===== config.mk =====
export PLATFORM = asap7
export DESIGN_NAME = wave_meter
export DESIGN_NICKNAME = d
export VERILOG_FILES = /design/src/rtl/wave_meter.sv
export SDC_FILE = /design/constraint.sdc
export NUM_CORES = 1
export LEC_CHECK = 0
export BUFFER_PORTS_ARGS = -buffer_cell BUFx4_ASAP7_75t_R
export CORE_MARGIN = 0.75
export CORE_UTILIZATION = 40
export CORNER = TC
export DETAILED_ROUTE_END_ITERATION = 10
export HOLD_SLACK_MARGIN = 12.0
export PLACE_DENSITY = 0.63
export SLEW_MARGIN = 25
export SYNTH_ARGS = -nofsm -noshare
export SYNTH_HDL_FRONTEND = slang
export SYNTH_SLANG_ARGS = --single-unit

===== constraint.sdc =====
# times in ps, capacitances in fF
create_clock -name clk -period 490 [get_ports clk]
set_input_delay 98 -clock clk [delete_from_list [all_inputs] [get_ports clk]]
set_output_delay 98 -clock clk [all_outputs]
set_load 5 [all_outputs]

===== src/rtl/wave_meter.sv =====
// wave_meter: period and amplitude meter for the DDS / ADC loop-back sample stream.
// Hysteretic rising-level trigger; one registered result record per full period.
module wave_meter #(
    parameter int unsigned      DW      = 10,
    parameter int unsigned      CNT_W   = 24,
    parameter int unsigned      HYST    = 8,
    parameter logic [CNT_W-1:0] TIMEOUT = 24'd5_000_000
) (
    input  logic             clk,
    input  logic             rst,
    input  logic             meas_en,
    input  logic [DW-1:0]    level,
    input  logic [DW-1:0]    sample_in,
    input  logic             sample_valid,
    output logic [CNT_W-1:0] period_out,
    output logic [DW-1:0]    vmax_out,
    output logic [DW-1:0]    vmin_out,
    output logic [DW-1:0]    vpp_out,
    output logic             result_valid,
    output logic             timeout,
    output logic             busy
);

    typedef enum logic [1:0] {
        S_IDLE,
        S_ARM,
        S_FIRST,
        S_MEAS
    } state_e;

    localparam logic [DW-1:0] HYST_V = DW'(HYST);

    state_e           state_q, state_d;
    logic             armed_q, armed_d;
    logic [CNT_W-1:0] cnt_q, cnt_d;
    logic [DW-1:0]    rmax_q, rmax_d;
    logic [DW-1:0]    rmin_q, rmin_d;

    logic             pend_q, pend_d;
    logic [CNT_W-1:0] pper_q, pper_d;
    logic [DW-1:0]    pmax_q, pmax_d;
    logic [DW-1:0]    pmin_q, pmin_d;
    logic             tout_d;

    logic [CNT_W-1:0] period_q;
    logic [DW-1:0]    vmax_q, vmin_q, vpp_q;
    logic             rvalid_q, tout_q;

    logic [DW-1:0]    lo_th;
    logic             arm_hit, trig, to_hit;
    logic [CNT_W-1:0] cnt_inc;
    logic [DW-1:0]    max_in, min_in;

    // Arm threshold saturates at zero; a sample at or below it arms rather than triggers.
    assign lo_th   = (level >= HYST_V) ? level - HYST_V : '0;
    assign arm_hit = sample_valid && (sample_in <= lo_th);
    assign trig    = sample_valid && armed_q && !arm_hit && (sample_in >= level);
    assign cnt_inc = (&cnt_q) ? cnt_q : cnt_q + CNT_W'(1);
    assign to_hit  = (cnt_inc == TIMEOUT);
    assign max_in  = (sample_in > rmax_q) ? sample_in : rmax_q;
    assign min_in  = (sample_in < rmin_q) ? sample_in : rmin_q;

    // State register.
    always_ff @(posedge clk) begin
        if (rst) state_q <= S_IDLE;
        else     state_q <= state_d;
    end

    // Next state: abort first, then trigger before timeout in the measuring states.
    always_comb begin
        state_d = state_q;
        if (!meas_en) begin
            state_d = S_IDLE;
        end else begin
            unique case (state_q)
                S_IDLE:  state_d = S_ARM;
                S_ARM: begin
                    if (to_hit)       state_d = S_ARM;
                    else if (arm_hit) state_d = S_FIRST;
                end
                S_FIRST: begin
                    if (trig)        state_d = S_MEAS;
                    else if (to_hit) state_d = S_ARM;
                end
                S_MEAS: begin
                    if (trig)        state_d = S_MEAS;
                    else if (to_hit) state_d = S_ARM;
                end
            endcase
        end
    end

    // FSM outputs.
    always_comb begin
        busy = (state_q != S_IDLE);
    end

    // Arming, period counter, running extremes and capture of a finished period.
    always_comb begin
        armed_d = armed_q;
        cnt_d   = cnt_q;
        rmax_d  = rmax_q;
        rmin_d  = rmin_q;
        pend_d  = 1'b0;
        pper_d  = pper_q;
        pmax_d  = pmax_q;
        pmin_d  = pmin_q;
        tout_d  = 1'b0;
        if (!meas_en) begin
            armed_d = 1'b0;
            cnt_d   = '0;
        end else begin
            unique case (state_q)
                S_IDLE: begin
                    armed_d = 1'b0;
                    cnt_d   = '0;
                end
                S_ARM: begin
                    cnt_d = cnt_inc;
                    if (to_hit) begin
                        tout_d  = 1'b1;
                        cnt_d   = '0;
                        armed_d = 1'b0;
                    end else if (arm_hit) begin
                        armed_d = 1'b1;
                    end
                end
                S_FIRST, S_MEAS: begin
                    cnt_d = cnt_inc;
                    if (trig) begin
                        armed_d = 1'b0;
                        cnt_d   = CNT_W'(1);
                        rmax_d  = sample_in;
                        rmin_d  = sample_in;
                        if (state_q == S_MEAS) begin
                            pend_d = 1'b1;
                            pper_d = cnt_q;
                            pmax_d = max_in;
                            pmin_d = min_in;
                        end
                    end else if (to_hit) begin
                        tout_d  = 1'b1;
                        cnt_d   = '0;
                        armed_d = 1'b0;
                    end else if (sample_valid) begin
                        if (arm_hit) armed_d = 1'b1;
                        if (state_q == S_MEAS) begin
                            rmax_d = max_in;
                            rmin_d = min_in;
                        end
                    end
                end
            endcase
        end
    end

    // Measurement state and the one-deep capture stage.
    always_ff @(posedge clk) begin
        if (rst) begin
            armed_q <= 1'b0;
            cnt_q   <= '0;
            rmax_q  <= '0;
            rmin_q  <= '0;
            pend_q  <= 1'b0;
            pper_q  <= '0;
            pmax_q  <= '0;
            pmin_q  <= '0;
        end else begin
            armed_q <= armed_d;
            cnt_q   <= cnt_d;
            rmax_q  <= rmax_d;
            rmin_q  <= rmin_d;
            pend_q  <= pend_d;
            pper_q  <= pper_d;
            pmax_q  <= pmax_d;
            pmin_q  <= pmin_d;
        end
    end

    // Registered result outputs; they hold until the next captured period.
    always_ff @(posedge clk) begin
        if (rst) begin
            period_q <= '0;
            vmax_q   <= '0;
            vmin_q   <= '0;
            vpp_q    <= '0;
            rvalid_q <= 1'b0;
            tout_q   <= 1'b0;
        end else begin
            rvalid_q <= pend_q;
            tout_q   <= tout_d;
            if (pend_q) begin
                period_q <= pper_q;
                vmax_q   <= pmax_q;
                vmin_q   <= pmin_q;
                vpp_q    <= pmax_q - pmin_q;
            end
        end
    end

    assign period_out   = period_q;
    assign vmax_out     = vmax_q;
    assign vmin_out     = vmin_q;
    assign vpp_out      = vpp_q;
    assign result_valid = rvalid_q;
    assign timeout      = tout_q;

endmodule


### Word level (Yosys, flattened, before mapping)

Cells that the tools add are included.

| word-level totals | value |
|---|---|
| output and inout port bits | 57 |
| flip-flop bits (word level) | 148 |
| bits of input ports | 24 |
| word-level logic and storage cells | 80 |

| cells by class | value |
|---|---|
| reductions and logical operators | 16 |
| multiplexer cells | 30 |
| bitwise gates (word level) | 3 |
| eq/ne operators | 8 |
| order comparisons | 5 |
| add/sub/neg operators | 3 |

Operator list:

| cell | count |
|---|---|
| $mux W10 | 11 |
| $mux W24 | 3 |
| $pmux W24 S3 | 1 |
| $add A24 B1 Y24 const B | 1 |
| $eq A24 B23 Y1 const B | 1 |
| $reduce_and A24 Y1 | 1 |
| $ge A10 B10 Y1 | 1 |
| $ge A10 B4 Y1 const B | 1 |
| $gt A10 B10 Y1 | 1 |
| $le A10 B10 Y1 | 1 |
| $lt A10 B10 Y1 | 1 |
| $sub A10 B10 Y10 | 1 |
| $sub A10 B4 Y10 const B | 1 |
| $mux W1 | 8 |
| $mux W2 | 4 |
| $pmux W2 S3 | 1 |
| $reduce_bool A2 Y1 | 3 |
| $reduce_and A5 Y1 | 1 |
| $eq A2 B2 Y1 const B | 2 |
| $logic_and A1 B1 Y1 | 4 |
| $ne A4 B1 Y1 const B | 1 |
| $reduce_and A4 Y1 | 1 |
| $reduce_or A2 Y1 | 2 |
| $reduce_or A4 Y1 | 1 |
| 10 further kinds | 12 |

### Longest topological paths before layout

| logic depth | value |
|---|---|
| depth after elaboration | 9 |
| mapped depth | 15 |
| mapped depth without buffers | 15 |

### Least setup slack after synthesis

OpenSTA, ideal clock, no wires.

| timing | value |
|---|---|
| kind | input to register |
| from | in level[3] |
| to | reg pper_q[10] |
| arrival | 469.8 ps |
| path buffers | 4 |
| setup slack | 0.1 ps |
| cell stages on the path | 12 |
| path through | BUFx3 OR4x1 BUFx6f OR3x1 AO221x1 OR3x1 OR5x1 AND5x1 BUFx6f BUFx6f NAND2x1 OA211x2 |

| on the way | value |
|---|---|
| longest elaborated chain between the ends | 8 |
| elaborated cells between the ends (all ways) | 10 |
| classes of those cells | add/sub: 1; order compare: 3; mux: 1; reduce/logical: 5 |

Ends and longest elaborated chain:

| element | line | text |
|---|---|---|
| start: declaration | 12 | `input logic [DW-1:0] level,` |
| $sub A10 B4 Y10 / $ge A10 B4 Y1 (equally long branches) | 55 | `assign lo_th = (level >= HYST_V) ? level - HYST_V : '0;` |
| $mux W10 | 55 |  |
| $le A10 B10 Y1 | 56 | `assign arm_hit = sample_valid && (sample_in <= lo_th);` |
| $logic_and A1 B1 Y1 | 56 |  |
| $logic_not A1 Y1 | 57 | `assign trig = sample_valid && armed_q && !arm_hit && (sample_in >= level);` |
| $logic_and A1 B1 Y1 | 57 |  |
| $logic_and A1 B1 Y1 (*) | 57 |  |
| $reduce_and A4 Y1 (no source line) (*) | - |  |
| end signal: assignment | 174 | `pper_q <= pper_d;` |
| end: declaration | 40 | `logic [CNT_W-1:0] pper_q, pper_d;` |

Mark *: on every way between the ends. The rest lies on a longest branch, timed or not.
A chain may end at the register's enable or synchronous reset.

### Worst setup path after layout

| timing | value |
|---|---|
| from | reg cnt_q[4] |
| to | reg rmin_q[5] |

| on the way | value |
|---|---|
| longest elaborated chain between the ends | 5 |
| elaborated cells between the ends (all ways) | 6 |
| classes of those cells | add/sub: 1; eq/ne: 2; mux: 1; reduce/logical: 2 |

Ends and longest elaborated chain:

| element | line | text |
|---|---|---|
| start: declaration | 35 | `logic [CNT_W-1:0] cnt_q, cnt_d;` |
| start signal: assignment | 170 | `cnt_q <= cnt_d;` |
| $add A24 B1 Y24 / $reduce_and A24 Y1 (equally long branches) | 58 | `assign cnt_inc = (&cnt_q) ? cnt_q : cnt_q + CNT_W'(1);` |
| $mux W24 (*) | 58 |  |
| $eq A24 B23 Y1 (*) | 59 | `assign to_hit = (cnt_inc == TIMEOUT);` |
| $ne A2 B2 Y1 (no source line) (*) | - |  |
| $reduce_and A5 Y1 (no source line) (*) | - |  |
| end signal: assignment | 172 | `rmin_q <= rmin_d;` |
| end: declaration | 37 | `logic [DW-1:0] rmin_q, rmin_d;` |

Marks and branches as above.

==> flow_summary_export.csv <==
group,metric,value,unit
global_routing,grt_pass1_wl,3520,µm
die,rows,63,
clocking,cts_sinks,148,
synth,yosysMostFrequentCell,"INVx1",
routing,routed_wl,2170,µm
synth,synthSimpleGateAreaFrac,20.9,%
worst_setup_path,slowest_stage,"OR4x1",
routing,drtIter0Drc,261,
worst_setup_path,path_cells,"OR5x1 -> OR4x1 -> OR3x1 -> XOR2x2 -> AND5x1 -> AO31x2 -> NAND2x2 -> OA211x2",
worst_setup_path,criticalPathCategory,"flop to flop",
die,ios,81,
synth,synth_compound_area_share,26.3,%
synth,yosysSeqAreaShare,36.1,%
die,die_x,18.8,µm
clocking,cts_hold_buf,0,
worst_setup_path,reg2reg_setup_slack,40,ps
clocking,postCtsSetupRepairBufs,0,
cells_and_area,stdcell_area,138,µm²
sta,hold_viol,0,
placement,pre_cts_slack,-1.75,ps
sta,final_period_minus_worst_setup_slack,450,ps
worst_setup_path,endpoint_kind,"flop",
placement,place.gp.congestion,0.557,
clocking,cts_resized,0,
synth,yosys.area.top_type,"DFFHQNx1",
synth,synth-xor-area-share,4.97,%
synth,synth.area.top_cells,"DFFHQNx1 36%, OA211x2 12%, NAND2x1 8.5%, INVx1 5.5%, BUFx2 3.4%",
clocking,cts.htree.levels,4,
cells_and_area,syn_to_final_growth,15.5,%
synth,synth_comb_area_leader,"compound AO/OA/AOI/OAI gates",
synth,avgSynthCellArea,0.127,µm²
die,initial_utilization,40.8,%
sta,slew_viol_final,0,
placement,io_buffers,80,
sta,timing.hold.ws,48.5,ps
worst_setup_path,rr_worst_depth,8,
power,powerDensity,5780,nW/µm²
hold_path,hp-class,"input pin to flop",
synth,ys_warn_count,1,
routing,routedWlPerCell,1.85,µm
sta,finalSetupViolCount,0,
worst_setup_path,startpoint_type,"flop",
clocking,cts.clk_slew.worst_paths,16,ps
clocking,clockBufferDepth,2,
cells_and_area,diodes,0,
synth,synth_cells,940,
synth,syn-cell-area,119,µm²
global_routing,grt_usage,7.69,%
worst_setup_path,worst_ep_required_time,565,ps
worst_setup_path,r2r-end,"rmin_q[5]$_SDFFE_PP0P_",
synth,synth_adder_area_share,1.84,%
worst_setup_path,cp_slowest_stage_delay,67,ps
sta,skew,9.22,ps
global_routing,grt.overflow.total,0,
hold_path,worstHoldEndpoint,"state_q[0]$_SDFFE_PP0P_",
sta,worst_pin_slew,158,ps
clocking,clk_latency,87,ps
cells_and_area,final_nets,1063,
run_status,status,"finished clean",
sta,rsz0062_at_grt,"no",
synth,async_flop_share,0,%
routing,vias,8231,
worst_setup_path,worstPathMaxFanout,9,
sta,post-route-period-util,91.9,%
routing,first_pass_iters,4,
global_routing,grt_pass1_vias,7383,
synth,netlist.area_leader.share,36.1,%
sta,fmax,2220,MHz
clocking,cts_tree,"built",
routing,drc,0,
synth,yosysUniqueCellTypes,40,
clocking,root_buffer,"BUFx4",
placement,dpl.hpwl,1650,µm
flow_run,max-cap-violations,0,
die,core_area,293,µm²
routing,postRouteAntennaNets,0,
power,leakage,143,nW
hold_path,worstHoldPathCells,3,
synth,syn_nets,969,
worst_setup_path,cp.arrival,526,ps
synth,synth_ff_type,"DFFHQNx1",
die,die_h,18.8,µm
cells_and_area,drive_above_1_share,40.1,%
clocking,cts_buffers,17,
die,dieArea,353,µm²
hold_path,hp-start,"meas_en",
synth,yosys_register_bits,148,
synth,synthTopCellsByCount,"150 x INVx1, 148 x DFFHQNx1, 128 x OA211x2, 116 x NAND2x1, 55 x BUFx2",
sta,maxSlewHeadroom,50.7,%
sta,fin_ws,39.8,ps
global_routing,grt_max_degree,98,
routing,routed_via_density,7.02,
power,max-vdd-ir-drop,0.00237,V
placement,placed_area,132,µm²
worst_setup_path,r2r_start,"cnt_q[4]$_SDFF_PP0_",
==> cell usage in the layout, fill, tap and decap left out, types with 8 or more instances in the layout <==
| cell | count |
|---|---|
| OA21x2 | 16 |
| BUFx6f | 9 |
| XNOR2x2 | 14 |
| AO21x1 | 41 |
| AOI211x1 | 16 |
| AND4x1 | 8 |
| BUFx4 | 81 |
| AND3x1 | 24 |
| MAJx2 | 9 |
| XOR2x2 | 23 |
| OR2x2 | 14 |
| OR4x1 | 12 |
| AND5x1 | 9 |
| INVx1 | 149 |
| DFFHQNx1 | 147 |
| AND2x2 | 23 |
| OA211x2 | 128 |
| NAND2x1 | 116 |
| OAI21x1 | 8 |
| BUFx3 | 50 |
| OR3x1 | 24 |
| BUFx10 | 18 |
| NOR2x1 | 25 |
==> per-layer routing <==
layer  GRT usage (%)  routed length, µm
M7                 0                  0
M4              2.10                145
M2              19.7               1000
M6                 0                  0
M5              1.92                 47
M3              14.0                978
==> state kept, by name, summed over array words and instances, names as in the netlist <==
name and cells:
vmin_out 10, period_out 24, state_q 2, timeout 1, result_valid 1, pper_q 24, pmax_q 10, vmax_out 10
pend_q 1, rmin_q 10, cnt_q 24, rmax_q 10, armed_q 1, pmin_q 10, vpp_out 10
==> worst max path at each step <==
| stage | from | to | slack [ps] | cells after the start |
|---|---|---|---|---|
| after floorplan | level[3] | pper_q[10]$_SDFFE_PP0P_ | 0.1 | 12 |
| after global placement | level[5] | pper_q[13]$_SDFFE_PP0P_ | 2 | 11 |
| after detailed placement | level[5] | pper_q[16]$_SDFFE_PP0P_ | -2 | 11 |
| after CTS | cnt_q[4]$_SDFF_PP0_ | rmin_q[5]$_SDFFE_PP0P_ | 42 | 8 |
| after global routing | cnt_q[4]$_SDFF_PP0_ | rmin_q[5]$_SDFFE_PP0P_ | 28 | 8 |
| final | cnt_q[4]$_SDFF_PP0_ | rmin_q[5]$_SDFFE_PP0P_ | 40 | 8 |
==> critical path, delay by kind of cell, from the launching register on <==
kind / cells / cell delay (ps)
flops: 1 / 65
compound gates: 2 / 79
simple gates: 5 / 249
xor+xnor: 1 / 41
==> power breakdown <==
group	switching (W)	leakage, nW	total, W	internal [W]
sequential	0.000000460	32.5	0.000359	0.000359
clock	0.000153	8.76	0.000379	0.000226
combinational	0.0000314	102	0.0000600	0.0000285
total	0.000185	143	0.000798	0.000613
==> logic make-up after synthesis <==
family                   count (synthesis)
AO/OA/AOI/OAI                          256
XOR/XNOR                                37
adder cells (fa/ha/maj)                 14
buffers and inverters                  215
flip-flops                             148
AND/OR/NAND/NOR                        270
==> through the flow <==
stage	cells	TNS [ps]	utilization [%]	total power, W
after floorplan	940	0	-	0.000415
after global placement	1141	0	45.1	0.000432
after detailed placement	1141	-6.42	45.1	0.000432
after CTS	1173	0	47.1	0.000803
after global routing	1173	0	47.1	0.000816
final	1173	0	47.1	0.000798
==> layout make-up <==
class                      instances  area, µm²
clock buffer                      22       4.96
tap                              126       3.67
clock inverter                    10      0.977
timing repair buffer             140       14.1
multi-input combinational        577       64.6
fill                            1509        155
inverter                         150       6.58
sequential                       148       43.2
Note: power is estimated with default switching activity, not from simulation.
